`config.mk`:
```
export PLATFORM = ihp-sg13g2
export DESIGN_NAME = atta_led_ctrl
export DESIGN_NICKNAME = d
export VERILOG_FILES = /design/src/rtl/atta_led_pkg.sv /design/src/rtl/atta_led_ch.sv /design/src/rtl/atta_led_ctrl.sv
export SDC_FILE = /design/constraint.sdc
export NUM_CORES = 1
export LEC_CHECK = 0
export ABC_AREA = 0
export ABC_CLOCK_PERIOD_IN_PS = 2600
export BUFFER_PORTS_ARGS = -buffer_cell sg13g2_buf_4
export CAP_MARGIN = 20
export CORE_MARGIN = 20
export CORE_UTILIZATION = 25
export DETAILED_ROUTE_END_ITERATION = 8
export PLACE_DENSITY = 0.42
export SYNTH_ARGS = -nofsm -noshare
export SYNTH_HDL_FRONTEND = slang
export SYNTH_HIERARCHICAL = 1
export SYNTH_SLANG_ARGS = --single-unit
export TNS_END_PERCENT = 5
```
`constraint.sdc`:
```
create_clock -name clk_i -period 2.6 [get_ports clk_i]
set_clock_uncertainty 0.2 [all_clocks]
set_input_delay 0.26 -clock clk_i [delete_from_list [all_inputs] [get_ports clk_i]]
set_output_delay 0.26 -clock clk_i [all_outputs]
set_load 0.02 [all_outputs]
```
`src/rtl/atta_led_pkg.sv`:
```
// Shared definitions for the atta LED controller: channel modes, register
// field positions and the trap-control address decode.
package atta_led_pkg;

  typedef enum logic [1:0] {
    MODE_OFF    = 2'd0,
    MODE_DIRECT = 2'd1,
    MODE_BLINK  = 2'd2,
    MODE_PWM    = 2'd3
  } mode_e;

  localparam int ADDR_W       = 5;
  localparam int MODE_LSB     = 0;
  localparam int MODE_W       = 2;
  localparam int DUTY_LSB     = 2;
  localparam int TRAP_CLR_BIT = 0;

  // The trap-control register sits directly after the last channel register.
  function automatic logic is_trap_addr(input logic [ADDR_W-1:0] addr, input int n_ch);
    return addr == ADDR_W'(n_ch);
  endfunction

endpackage

```
`src/rtl/atta_led_ch.sv`:
```
// One LED channel: mode/duty registers, duty shadow reloaded on PWM wrap,
// output mux and output flop.
module atta_led_ch
  import atta_led_pkg::*;
#(
  parameter int PWM_BITS = 8
) (
  input  logic                  clk,
  input  logic                  rst,
  input  logic                  wr_en,
  input  logic [PWM_BITS+1:0]   wr_field,
  input  logic                  gpio,
  input  logic                  blink,
  input  logic [PWM_BITS-1:0]   pwm_cnt,
  input  logic                  pwm_wrap,
  output logic                  led
);

  mode_e               mode_q;
  mode_e               mode_next;
  logic [PWM_BITS-1:0] duty_q;
  logic [PWM_BITS-1:0] duty_next;
  logic [PWM_BITS-1:0] duty_active;
  logic                led_next;

  // Forward the write so a new mode shows on the very next output edge.
  assign mode_next = wr_en ? mode_e'(wr_field[MODE_LSB +: MODE_W]) : mode_q;
  assign duty_next = wr_en ? wr_field[DUTY_LSB +: PWM_BITS] : duty_q;

  always_comb begin
    led_next = 1'b0;
    case (mode_next)
      MODE_OFF:    led_next = 1'b0;
      MODE_DIRECT: led_next = gpio;
      MODE_BLINK:  led_next = blink;
      MODE_PWM:    led_next = (pwm_cnt < duty_active);
      default:     led_next = 1'b0;
    endcase
  end

  always_ff @(posedge clk) begin
    if (rst) begin
      mode_q      <= MODE_DIRECT;
      duty_q      <= '0;
      duty_active <= '0;
      led         <= 1'b0;
    end else begin
      mode_q <= mode_next;
      duty_q <= duty_next;
      if (pwm_wrap) duty_active <= duty_next;
      led <= led_next;
    end
  end

endmodule

```
`src/rtl/atta_led_ctrl.sv`:
```
// LED/indicator controller: shared prescaler, PWM and blink timebases, sticky
// trap indicator, and N_CH independently configured LED channels.
module atta_led_ctrl
  import atta_led_pkg::*;
#(
  parameter int N_CH      = 4,
  parameter int PWM_BITS  = 8,
  parameter int PRESCALE  = 390,
  parameter int BLINK_DIV = 25_000_000,
  parameter int TRAP_DIV  = 6_250_000
) (
  input  logic              clk_i,
  input  logic              rst_i,
  input  logic [N_CH-1:0]   gpio_i,
  input  logic              trap_i,
  input  logic              wr_en_i,
  input  logic [ADDR_W-1:0] wr_addr_i,
  input  logic [31:0]       wr_data_i,
  output logic [N_CH-1:0]   led_o,
  output logic              trap_led_o
);

  localparam int PS_W = (PRESCALE  > 1) ? $clog2(PRESCALE)  : 1;
  localparam int BL_W = (BLINK_DIV > 1) ? $clog2(BLINK_DIV) : 1;
  localparam int TR_W = (TRAP_DIV  > 1) ? $clog2(TRAP_DIV)  : 1;

  logic [PS_W-1:0]     presc_cnt;
  logic                step;
  logic [PWM_BITS-1:0] pwm_cnt;
  logic                pwm_wrap;
  logic [BL_W-1:0]     blink_cnt;
  logic                blink_wrap;
  logic                blink_phase;
  logic [TR_W-1:0]     trap_cnt;
  logic                trap_wrap;
  logic                trap_latch;
  logic                trap_latch_next;
  logic                trap_clr;
  logic                unused_data;

  assign step       = (presc_cnt == PS_W'(PRESCALE - 1));
  assign pwm_wrap   = step && (pwm_cnt == '1);
  assign blink_wrap = (blink_cnt == BL_W'(BLINK_DIV - 1));
  assign trap_wrap  = (trap_cnt == TR_W'(TRAP_DIV - 1));

  assign unused_data = ^wr_data_i[31:PWM_BITS+2];

  // A trap arriving in the same cycle as the clear keeps the latch set.
  assign trap_clr        = wr_en_i && is_trap_addr(wr_addr_i, N_CH) && wr_data_i[TRAP_CLR_BIT];
  assign trap_latch_next = trap_i || (trap_latch && !trap_clr);

  always_ff @(posedge clk_i) begin
    if (rst_i) begin
      presc_cnt   <= '0;
      pwm_cnt     <= '0;
      blink_cnt   <= '0;
      blink_phase <= 1'b0;
    end else begin
      presc_cnt <= step ? '0 : presc_cnt + 1'b1;
      if (step) pwm_cnt <= pwm_cnt + 1'b1;
      if (blink_wrap) begin
        blink_cnt   <= '0;
        blink_phase <= ~blink_phase;
      end else begin
        blink_cnt <= blink_cnt + 1'b1;
      end
    end
  end

  // Trap counter only runs once the latch is already set, so the first
  // toggle lands TRAP_DIV cycles after the latch goes high.
  always_ff @(posedge clk_i) begin
    if (rst_i) begin
      trap_latch <= 1'b0;
      trap_cnt   <= '0;
      trap_led_o <= 1'b0;
    end else begin
      trap_latch <= trap_latch_next;
      if (!trap_latch_next) begin
        trap_cnt   <= '0;
        trap_led_o <= 1'b0;
      end else if (trap_latch) begin
        if (trap_wrap) begin
          trap_cnt   <= '0;
          trap_led_o <= ~trap_led_o;
        end else begin
          trap_cnt <= trap_cnt + 1'b1;
        end
      end
    end
  end

  for (genvar i = 0; i < N_CH; i++) begin : g_ch
    atta_led_ch #(
      .PWM_BITS (PWM_BITS)
    ) u_ch (
      .clk      (clk_i),
      .rst      (rst_i),
      .wr_en    (wr_en_i && (wr_addr_i == ADDR_W'(i))),
      .wr_field (wr_data_i[PWM_BITS+1:0]),
      .gpio     (gpio_i[i]),
      .blink    (blink_phase),
      .pwm_cnt  (pwm_cnt),
      .pwm_wrap (pwm_wrap),
      .led      (led_o[i])
    );
  end

endmodule

```
==> flow_summary.toml, run 1 <==
[critical_path]
crit_slowest_cell = "nor2_1"
critPathArrivalTime_ns = 2.09
startpoint = "pwm_cnt[1]$_SDFFE_PP0P_"
critPathLaunchType = "register"
r2r_slack_ns = 0.56
cp-end-kind = "register"
critPathMaxStageDelay_ns = 0.30
critPathTopFamily = "simple AND/OR/NAND/NOR gates"
critPathKind = "reg -> reg"
worstPathCellList = "and4_1 -> and2_1 -> nand4_1 -> nor2_1 -> buf_1 -> buf_1 -> nor2b_1 -> a21oi_1 -> nor2_1"
crit-reg2reg-launch = "pwm_cnt[1]$_SDFFE_PP0P_"
critPathMaxFanout = 8
worstPathRequired_ns = 2.65
path_buf_inv = 2

[grt]
globalRouteOverflowTotal = 0
grt_start_max_net_pins = 17
grt_pass1_vias = 5983
grt_pass1_wl_um = 37600
antenna_found_initial = 0
track_usage = 0.0446

[worst_hold_path]
hold_path.class = "in -> reg"
worstHoldStart = "gpio_i[2]"

[logic_synthesis]
ys_warn_count = 7
avgSynthCellArea_um2 = 17.4
synth_top_area_frac = 0.529
synth.ff_latch_count = 144
ys_seq_area_frac = 0.529
synth_simple_gate_area_frac = 0.251
synth_largest_area_cell = "dfrbpq_1"
synthTopCellsByArea = "dfrbpq_1 (53%), nor2b_1 (5.7%), nor2_1 (5.7%)"
muxShareOfSynthArea = 0.0545
synth_comb_area_leader = "simple AND/OR/NAND/NOR gates"
synth_xor_area_frac = 0.0708
synth_compound_gate_area_share = 0.0608
synth_flop_cell = "dfrbpq_1"
synth.cell_area_um2 = 13300
syn_inst = 767
ys_types = 34

[timing]
rsz0062_at_grt = "no"
setup_ws_ns = 0.555
hold_viol = 0
min_period_ns = 2.04
min_period_over_period = 0.786
finalSetupTns_ns = 0
drv_slew = 0
timing.hold.ws_ns = 0.0208
tightest_slew_ns = 0.355
setup_viol = 0
drv_fanout = 1
fmax_mhz = 489
worst_slew_margin_rel = 0.859

[cts]
postCtsHoldBufs = 13
cts.sinks = 144
cts_resized = 0
post-cts-setup-buffers = 0
tritoncts.num_buffers = 49
cts.reportedPaths.clkPinSlew_ns = 0.03
clk_path_buf_depth = 3
ctsRootBufferMaster = "buf_8"
clock_latency_ns = 0.37
cts_tree = "done"
h-tree-depth = 5

[routing]
dr_total_vias = 5382
finalWirelength_um = 23600
route.metal3.wl_um = 10900
avgViaCountPerCell = 5.19
wl_per_cell_um = 22.8
drc = 0
drt_iter0_markers = 154
metal2_length_um = 12600
ant_nets = 0
drt-pass1-iter-count = 4
top_layer = "Metal4"
metal4_length_um = 44

[die]
die_w_um = 271
ios = 50
taps = 0
die-area_um2 = 73400
core_um2 = 52300
floorplan.rows = 60
initial_core_util = 0.255
die_y_um = 271

[pwr]
p_per_area_nw_per_um2 = 350
power.leakage_nw = 2300
total_power_mw = 5.83
vdd_drop_max_v = 0.00732

[finish]
diodes = 0
num-nets-final = 1067
instances_no_fill = 1036
synthToLayoutAreaGrowth_pct = 24.8
drive_gt1_frac = 0.0801

[placed_design]
dp_hpwl_um = 17500
numPortBuffers = 27
pre_cts_slack_ns = 0.511
dp.cells = 958
gp_congestion = 0.460

[outcome]
status = "complete, but fails checks"
violations = "fanout limit"

[job]
maxCapViolations = 0
## through the flow
| stage | area, µm² | utilization |
|---|---|---|
| 3_5_place_dp | 14800 | 0.284 |
| 3_3_place_gp | 14800 | 0.284 |
| 6_report | 16600 | 0.318 |
| 5_1_grt | 16600 | 0.318 |
| 2_1_floorplan | 14300 | - |
| 4_1_cts | 16600 | 0.318 |
## cell usage in the layout, fill, tap and decap left out, types with 28 or more instances in the layout
cell type / synthesis / final
dfrbpq_1: 144 / 144
buf_8: 3 / 33
a21oi_1: 53 / 53
tiehi: 5 / 144
buf_1: 19 / 51
nand2_1: 41 / 41
xor2_1: 37 / 37
nand3_1: 30 / 30
inv_1: 24 / 40
mux2_1: 40 / 40
nor2_1: 104 / 104
xnor2_1: 28 / 28
nand2b_1: 31 / 31
nor2b_1: 84 / 84
## path summary, 6_finish.rpt
kind / end / cells past startpoint
min reg2reg: blink_cnt[23]$_SDFF_PP0_ / 2
min: g_ch[2].u_ch/led$_SDFF_PP0_ / 5
max reg2reg: g_ch[0].u_ch/duty_active[1]$_SDFFE_PP0P_ / 9
max: g_ch[0].u_ch/duty_active[1]$_SDFFE_PP0P_ / 9
## state kept, by name (all words and copies together), names as in the netlist, 4 cells and up
| signal | count |
|---|---|
| g_ch.u_ch/duty_active | 32 |
| g_ch.u_ch/duty_q | 32 |
| blink_cnt | 25 |
| trap_cnt | 23 |
| presc_cnt | 9 |
| g_ch.u_ch/mode_q | 8 |
| pwm_cnt | 8 |
| g_ch.u_ch/led | 4 |
## tightest hold or removal path, cell delays in order
cell and delay, ns:
buf_4 0.06, nand2_1 0.03, a21oi_1 0.08, nand2_1 0.04, nor3_1 0.06
## cells in the mapped netlist, types with 11 or more instances
cell,n
nand4_1,15
a21oi_1,53
xnor2_1,28
nor2b_1,84
buf_1,19
nand3_1,30
inv_1,24
nand2b_1,31
nor4_1,11
mux2_1,40
dfrbpq_1,144
nor3_1,17
nand2_1,41
o21ai_1,24
nor2_1,104
xor2_1,37
## metal layers
metal   vias to the layer above  GRT usage
Metal1                     3078          -
Metal2                     2289      0.105
Metal3                       15     0.0763
Metal4                        0          0
Metal5                        -          0
## logic make-up after synthesis
logic type	Yosys count
compound gates	86
xor+xnor	65
buf+inv	51
flops	144
mux	40
other cells	5
simple gates	376
## layout make-up
type                    count  area (µm²)
clock buffers              49        1500
inverters                  24         131
tie cells                 144        1050
multi-input cells         567        5830
fillers                  3469       35600
repair buffers             92         983
flip-flops and latches    144        7050
clock inverters            16        87.1
## power breakdown
part           switching, mW  internal (mW)
sequential            0.0110           3.02
clock                  0.820           1.84
combinational         0.0830         0.0550
total                  0.914           4.91
Note: power is estimated with default switching activity, not from simulation.
==> run 2, diff against run 1 <==
Settings changed: ABC_AREA 0 to 1, ABC_CLOCK_PERIOD_IN_PS 2600 to 1800, PLACE_DENSITY 0.42 to 0.44.
Clock period 2.6 ns to 1.8 ns, I/O delays scaled along.
==> run 2 against run 1 <==
  * The run still ends with fanout limit unresolved
  * Register-to-register slack worse by 0.53 ns
  * Wire length up 1.2%
  * Sequential share of layout area down 1.0 points
  * Synthesized cell count up 7.2%
  * Critical path depth up 6
==> flow_summary.toml, run 2 <==
[finish]
nFillCells = 3248
diodes = 0
final_common_cell = "tiehi"
synthToLayoutAreaGrowth_pct = 34.1
register_area_um2 = 7060
drive_gt1_frac = 0.142
reg_top3 = "g_ch.u_ch/duty_active: 32 flops, g_ch.u_ch/duty_q: 32 flops, blink_cnt: 25 flops"
finalInstanceArea_um2 = 17100
num-nets-final = 1200
mostFrequentLayoutCells = "tiehi (144), dfrbpq_1 (141), nor2_1 (131), inv_1 (106), buf_1 (91)"
multi_input_area_um2 = 4940

[timing]
drv_fanout = 1
tightest_slew_ns = 0.337
drv_slew = 0
fmax_mhz = 565
setup_viol = 0
worst_slew_margin_rel = 0.866
timing.hold.ws_ns = 0.0491
rsz0062_at_grt = "yes"
min_period_over_period = 0.983
hold_viol = 0
min_period_ns = 1.77

[cts]
tritoncts.num_buffers = 49
cts.reportedPaths.clkPinSlew_ns = 0.03
ctsRootBufferMaster = "buf_8"
cts.sinks = 144
clock_latency_ns = 0.37
cts_tree = "done"
clk_path_buf_depth = 3
h-tree-depth = 5

[outcome]
status = "complete, but fails checks"
violations = "fanout limit"

[logic_synthesis]
ys_seq_area_frac = 0.555
ys_types = 30
synth_most_common_cell = "dfrbpq_1"
synthTopCellsByArea = "dfrbpq_1 (55%), nor2_1 (7.6%), o21ai_1 (5.9%)"
synth_largest_area_cell = "dfrbpq_1"
ys_warn_count = 7
synth_flop_cell = "dfrbpq_1"
avgSynthCellArea_um2 = 15.5
synth_top_area_frac = 0.555
synth.ff_latch_count = 144
synth.cell_area_um2 = 12700
syn_inst = 822
synth_common_cells = "dfrbpq_1 (144), nor2_1 (133), inv_1 (91), o21ai_1 (83), nand2_1 (67)"

[critical_path]
critPathKind = "reg -> reg"
worstPathRequired_ns = 1.85
critPathLaunchType = "register"
critPathMaxFanout = 7
cp-end-kind = "register"
critPathArrivalTime_ns = 1.82
rr_worst_depth = 15

[grt]
grt_start_max_net_pins = 17
grt_pass1_vias = 6144
globalRouteOverflowTotal = 0
track_usage = 0.0458
antenna_found_initial = 0
grt_pass1_wl_um = 37300

[pwr]
power.leakage_nw = 2100
p_per_area_nw_per_um2 = 494
vdd_drop_max_v = 0.00967

[routing]
drt-pass1-iter-count = 5
drc = 0
finalWirelength_um = 23900
avgViaCountPerCell = 5.00
ant_nets = 0
wl_per_cell_um = 20.4
dr_total_vias = 5848
drt_iter0_markers = 155

[die]
ios = 50
floorplan.rows = 58
core_um2 = 49400
die_y_um = 266
initial_core_util = 0.258
die_w_um = 266
die-area_um2 = 70500
taps = 0

[worst_hold_path]
min_path_cells = 4
hold_path.class = "in -> reg"

[job]
maxCapViolations = 0

[placed_design]
numPortBuffers = 27
dp_hpwl_um = 17500
gp_congestion = 0.466
place_area_um2 = 14700
[run 2: metrics by stage]
| stage | TNS (ns) | total power, mW | util | cells | worst slack [ns] |
|---|---|---|---|---|---|
| after global routing | -2.79 | 8.70 | 0.346 | 1169 | -0.105 |
| after global placement | -1.69 | 4.60 | 0.297 | 1053 | -0.0955 |
| final | 0 | 8.42 | 0.346 | 1169 | 0.0301 |
| after detailed placement | -1.99 | 4.60 | 0.297 | 1053 | -0.104 |
| after floorplan | -0.150 | 4.50 | - | 961 | -0.0229 |
| after CTS | -1.76 | 8.50 | 0.342 | 1161 | -0.0690 |
[run 2: worst paths after layout]
check,from,endpoint,slack [ns]
min reg2reg,blink_cnt[21]$_SDFF_PP0_,blink_cnt[21]$_SDFF_PP0_,0.09
max,presc_cnt[5]$_SDFF_PP0_,g_ch[1].u_ch/duty_active[1]$_SDFFE_PP0P_,0.03
min,wr_addr_i[2],g_ch[2].u_ch/mode_q[1]$_SDFF_PP0_,0.05
max reg2reg,presc_cnt[5]$_SDFF_PP0_,g_ch[1].u_ch/duty_active[1]$_SDFFE_PP0P_,0.03
[run 2: area by class of cell]
class,instances,area share
multi-input combinational,549,0.289
timing repair buffer,164,0.107
sequential,144,0.414
inverter,103,0.0351
clock buffer,49,0.0882
tie,144,0.0613
clock inverter,16,0.00511
[run 2: report_power, final]
group          switching [mW]  internal [mW]
sequential            0.00731           4.36
clock                    1.17           2.66
combinational           0.139         0.0895
total                    1.32           7.11
[run 2: cells by family (layout without fill, tap and decap cells)]
| logic type | after synthesis | after routing | share of synthesized area |
|---|---|---|---|
| and+or+nand+nor | 403 | 403 | 0.269 |
| DFF | 144 | 144 | 0.555 |
| AOI/OAI and AO/OA | 141 | 141 | 0.105 |
| buffers and inverters | 124 | 332 | 0.0629 |
| other | 5 | 144 | 0.00285 |
| xor gates and xnor gates | 5 | 5 | 0.00571 |
[run 2: metal layers]
metal / vias up / share of wire / track usage / wire, µm
Metal1: 3347 / - / - / -
Metal4: 0 / 0.0044 / 0 / 106
Metal5: - / 0 / 0 / 0
Metal2: 2476 / 0.55 / 0.106 / 13000
Metal3: 25 / 0.45 / 0.0795 / 10700
[run 2: timing repair]
action	in CTS	in global routing
hold buffers	20	0
pin swaps	10	15
setup endpoints to repair	32	60
setup buffers	23	13
gates resized for setup	12	24
endpoints found under the hold margin	82	0
[run 2: worst max-delay path, cell delays in order (launching register included)]
cell and delay, ns:
dfrbpq_2 0.18, nor2_2 0.05, nand3_1 0.09, nor4_2 0.15, nand2_2 0.10, nor2b_2 0.07
nand2_2 0.06, nor2b_2 0.06, nand2_2 0.07, nor2b_2 0.08, nand2_2 0.07, nor2b_2 0.10
buf_8 0.13, buf_2 0.09, o21ai_1 0.06, a21oi_1 0.07
==> run 3, diff against run 2 <==
Settings changed: SYNTH_HIERARCHICAL 1 to not set.
==> run 3 against run 2 <==
  * The flow still finishes with violations (fanout limit)
  * Synthesized cell count decreased by 6.7%
  * Worst hold slack got worse by 0.019 ns
  * Largest power group unchanged
  * Register-to-register slack improved by 0.08 ns
  * Setup slack improved by 0.082 ns
  * Critical endpoint is now trap_cnt[22]$_SDFFE_PP0P_
  * Global-route usage decreased by 0.34 points
  * Fmax increased by 4.9%
  * Area after synthesis decreased by 2.5%
  * Sequential power about the same
==> flow_summary.toml, run 3 <==
[pwr]
vdd_drop_max_v = 0.0188
p_per_area_nw_per_um2 = 515
power.leakage_nw = 2100
total_power_mw = 8.40

[logic_synthesis]
syn_inst = 767
synthTopCellsByArea = "dfrbpq_1 (57%), inv_1 (6.2%), nor2_1 (5.7%)"
synth.ff_latch_count = 144
ys_warn_count = 1
synth_most_common_cell = "dfrbpq_1"
avgSynthCellArea_um2 = 16.2
synth.cell_area_um2 = 12400
synth_common_cells = "dfrbpq_1 (144), inv_1 (141), nor2_1 (98), nand2_1 (80), nor3_1 (60)"
synth_top_area_frac = 0.569
ys_types = 31
ys_seq_area_frac = 0.569
synth_flop_cell = "dfrbpq_1"
synth_largest_area_cell = "dfrbpq_1"

[timing]
setup_ws_ns = 0.112
worst_slew_margin_rel = 0.907
tightest_slew_ns = 0.234
drv_slew = 0
min_period_ns = 1.69
min_period_over_period = 0.938
fmax_mhz = 593
drv_fanout = 1
setup_viol = 0
hold_viol = 0
rsz0062_at_grt = "yes"

[die]
die-area_um2 = 69000
floorplan.rows = 58
core_um2 = 48700
die_y_um = 263
taps = 0
die_w_um = 263
ios = 50
initial_core_util = 0.254

[placed_design]
numPortBuffers = 27
pre_cts_slack_ns = 0.0864
dp_hpwl_um = 15800
gp_congestion = 0.461
dp.cells = 968

[routing]
ant_nets = 0
finalWirelength_um = 21400
avgViaCountPerCell = 5.00
drt-pass1-iter-count = 4
wl_per_cell_um = 20.1
drt_iter0_markers = 154
drc = 0
dr_total_vias = 5318

[cts]
tritoncts.num_buffers = 49
clk_path_buf_depth = 3
cts.sinks = 144
h-tree-depth = 5
cts.reportedPaths.clkPinSlew_ns = 0.03
ctsRootBufferMaster = "buf_8"
clock_latency_ns = 0.37
cts_tree = "done"

[grt]
grt_pass1_wl_um = 34100
track_usage = 0.0424
grt_start_max_net_pins = 17
globalRouteOverflowTotal = 0
antenna_found_initial = 0
grt_pass1_vias = 5554

[job]
maxCapViolations = 0

[critical_path]
critPathLaunchType = "register"
crit-reg2reg-launch = "trap_cnt[0]$_SDFFE_PP0P_"
critPathKind = "reg -> reg"
startpoint = "trap_cnt[0]$_SDFFE_PP0P_"
critPathMaxFanout = 3
critPathArrivalTime_ns = 1.74
cp-end-kind = "register"
worstPathRequired_ns = 1.85

[finish]
reg_top3 = "g_ch.u_ch.duty_active: 32 flops, g_ch.u_ch.duty_q: 32 flops, blink_cnt: 25 flops"
diodes = 0
drive_gt1_frac = 0.125
final_util = 0.334
instances_no_fill = 1064
mostFrequentLayoutCells = "inv_1 (156), tiehi (144), dfrbpq_1 (139), nor2_1 (93), nand2_1 (77)"
synthToLayoutAreaGrowth_pct = 31.4
final_common_cell = "inv_1"
num-nets-final = 1095

[outcome]
status = "complete, but fails checks"
violations = "fanout limit"

[worst_hold_path]
hold_path.class = "in -> reg"
worstHoldStart = "wr_addr_i[1]"
run 3: cell types whose count changed in the layout (fill, tap and decap cells not counted), sizes merged, moves of 6 or more:
cell / change
a21oi: -15
a22oi: +39
buf: -41
inv: +39
mux2: +32
nand2b: -57
nand3: +6
nor2: -40
o21ai: -67
run 3: routing by layer:
layer,part of all wire,GRT usage,routed length (µm),vias up
Metal5,0,0,0,-
Metal1,-,-,-,3054
Metal2,0.58,0.108,12300,2233
Metal3,0.42,0.0660,8920,31
Metal4,0.0051,0,108,0
run 3: per-stage QoR:
stage,cell area [µm²],setup TNS [ns],hold slack (ns)
after detailed placement,14200,0,0.0658
after CTS,16100,0,0.00615
after global placement,14200,0,0.0623
final,16300,0,0.0299
after floorplan,13400,0,0.0459
after global routing,16300,-0.524,0.0159
run 3: what timing repair did:
action                                 CTS  global route
hold buffers                            18             0
setup endpoints to repair                0            43
setup buffers                            0            13
gates resized for setup                  0            24
endpoints found under the hold margin   79             0
run 3: area by class of cell:
cell class / instances / area (µm²)
clock buffer: 49 / 1500
clock inverter: 16 / 87.1
fill: 3228 / 32400
inverter: 142 / 777
multi-input combinational: 448 / 4380
sequential: 144 / 7060
tie: 144 / 1050
timing repair buffer: 121 / 1440
run 3: worst max-delay path, cell delays in order (launching register included):
cell and delay [ns]:
dfrbpq_2 0.19, nand3_1 0.11, nor3_2 0.13, buf_1 0.10, nand4_1 0.10, nor4_2 0.12
nand4_1 0.16, nor2_1 0.12, nand4_1 0.17, nand2_1 0.07, nand2_1 0.06, nor2_1 0.05
run 3: worst paths after layout:
check	to	slack [ns]	cells after the start
min	g_ch[2].u_ch.mode_q[1]$_SDFF_PP0_	0.03	6
min reg2reg	presc_cnt[0]$_SDFF_PP0_	0.07	1
max reg2reg	trap_cnt[22]$_SDFFE_PP0P_	0.11	11
max	trap_cnt[22]$_SDFFE_PP0P_	0.11	11
run 3: power breakdown:
group	switching (mW)	internal [mW]
Combinational	0.119	0.0892
Sequential	0.00729	4.35
Clock	1.17	2.66
run 3: logic make-up after synthesis:
| family | share of synthesized area |
|---|---|
| other | 0.000585 |
| DFF | 0.569 |
| and+or+nand+nor | 0.216 |
| xor gates and xnor gates | 0.00351 |
| muxes | 0.0468 |
| buffers and inverters | 0.0818 |
| AOI/OAI and AO/OA | 0.0819 |
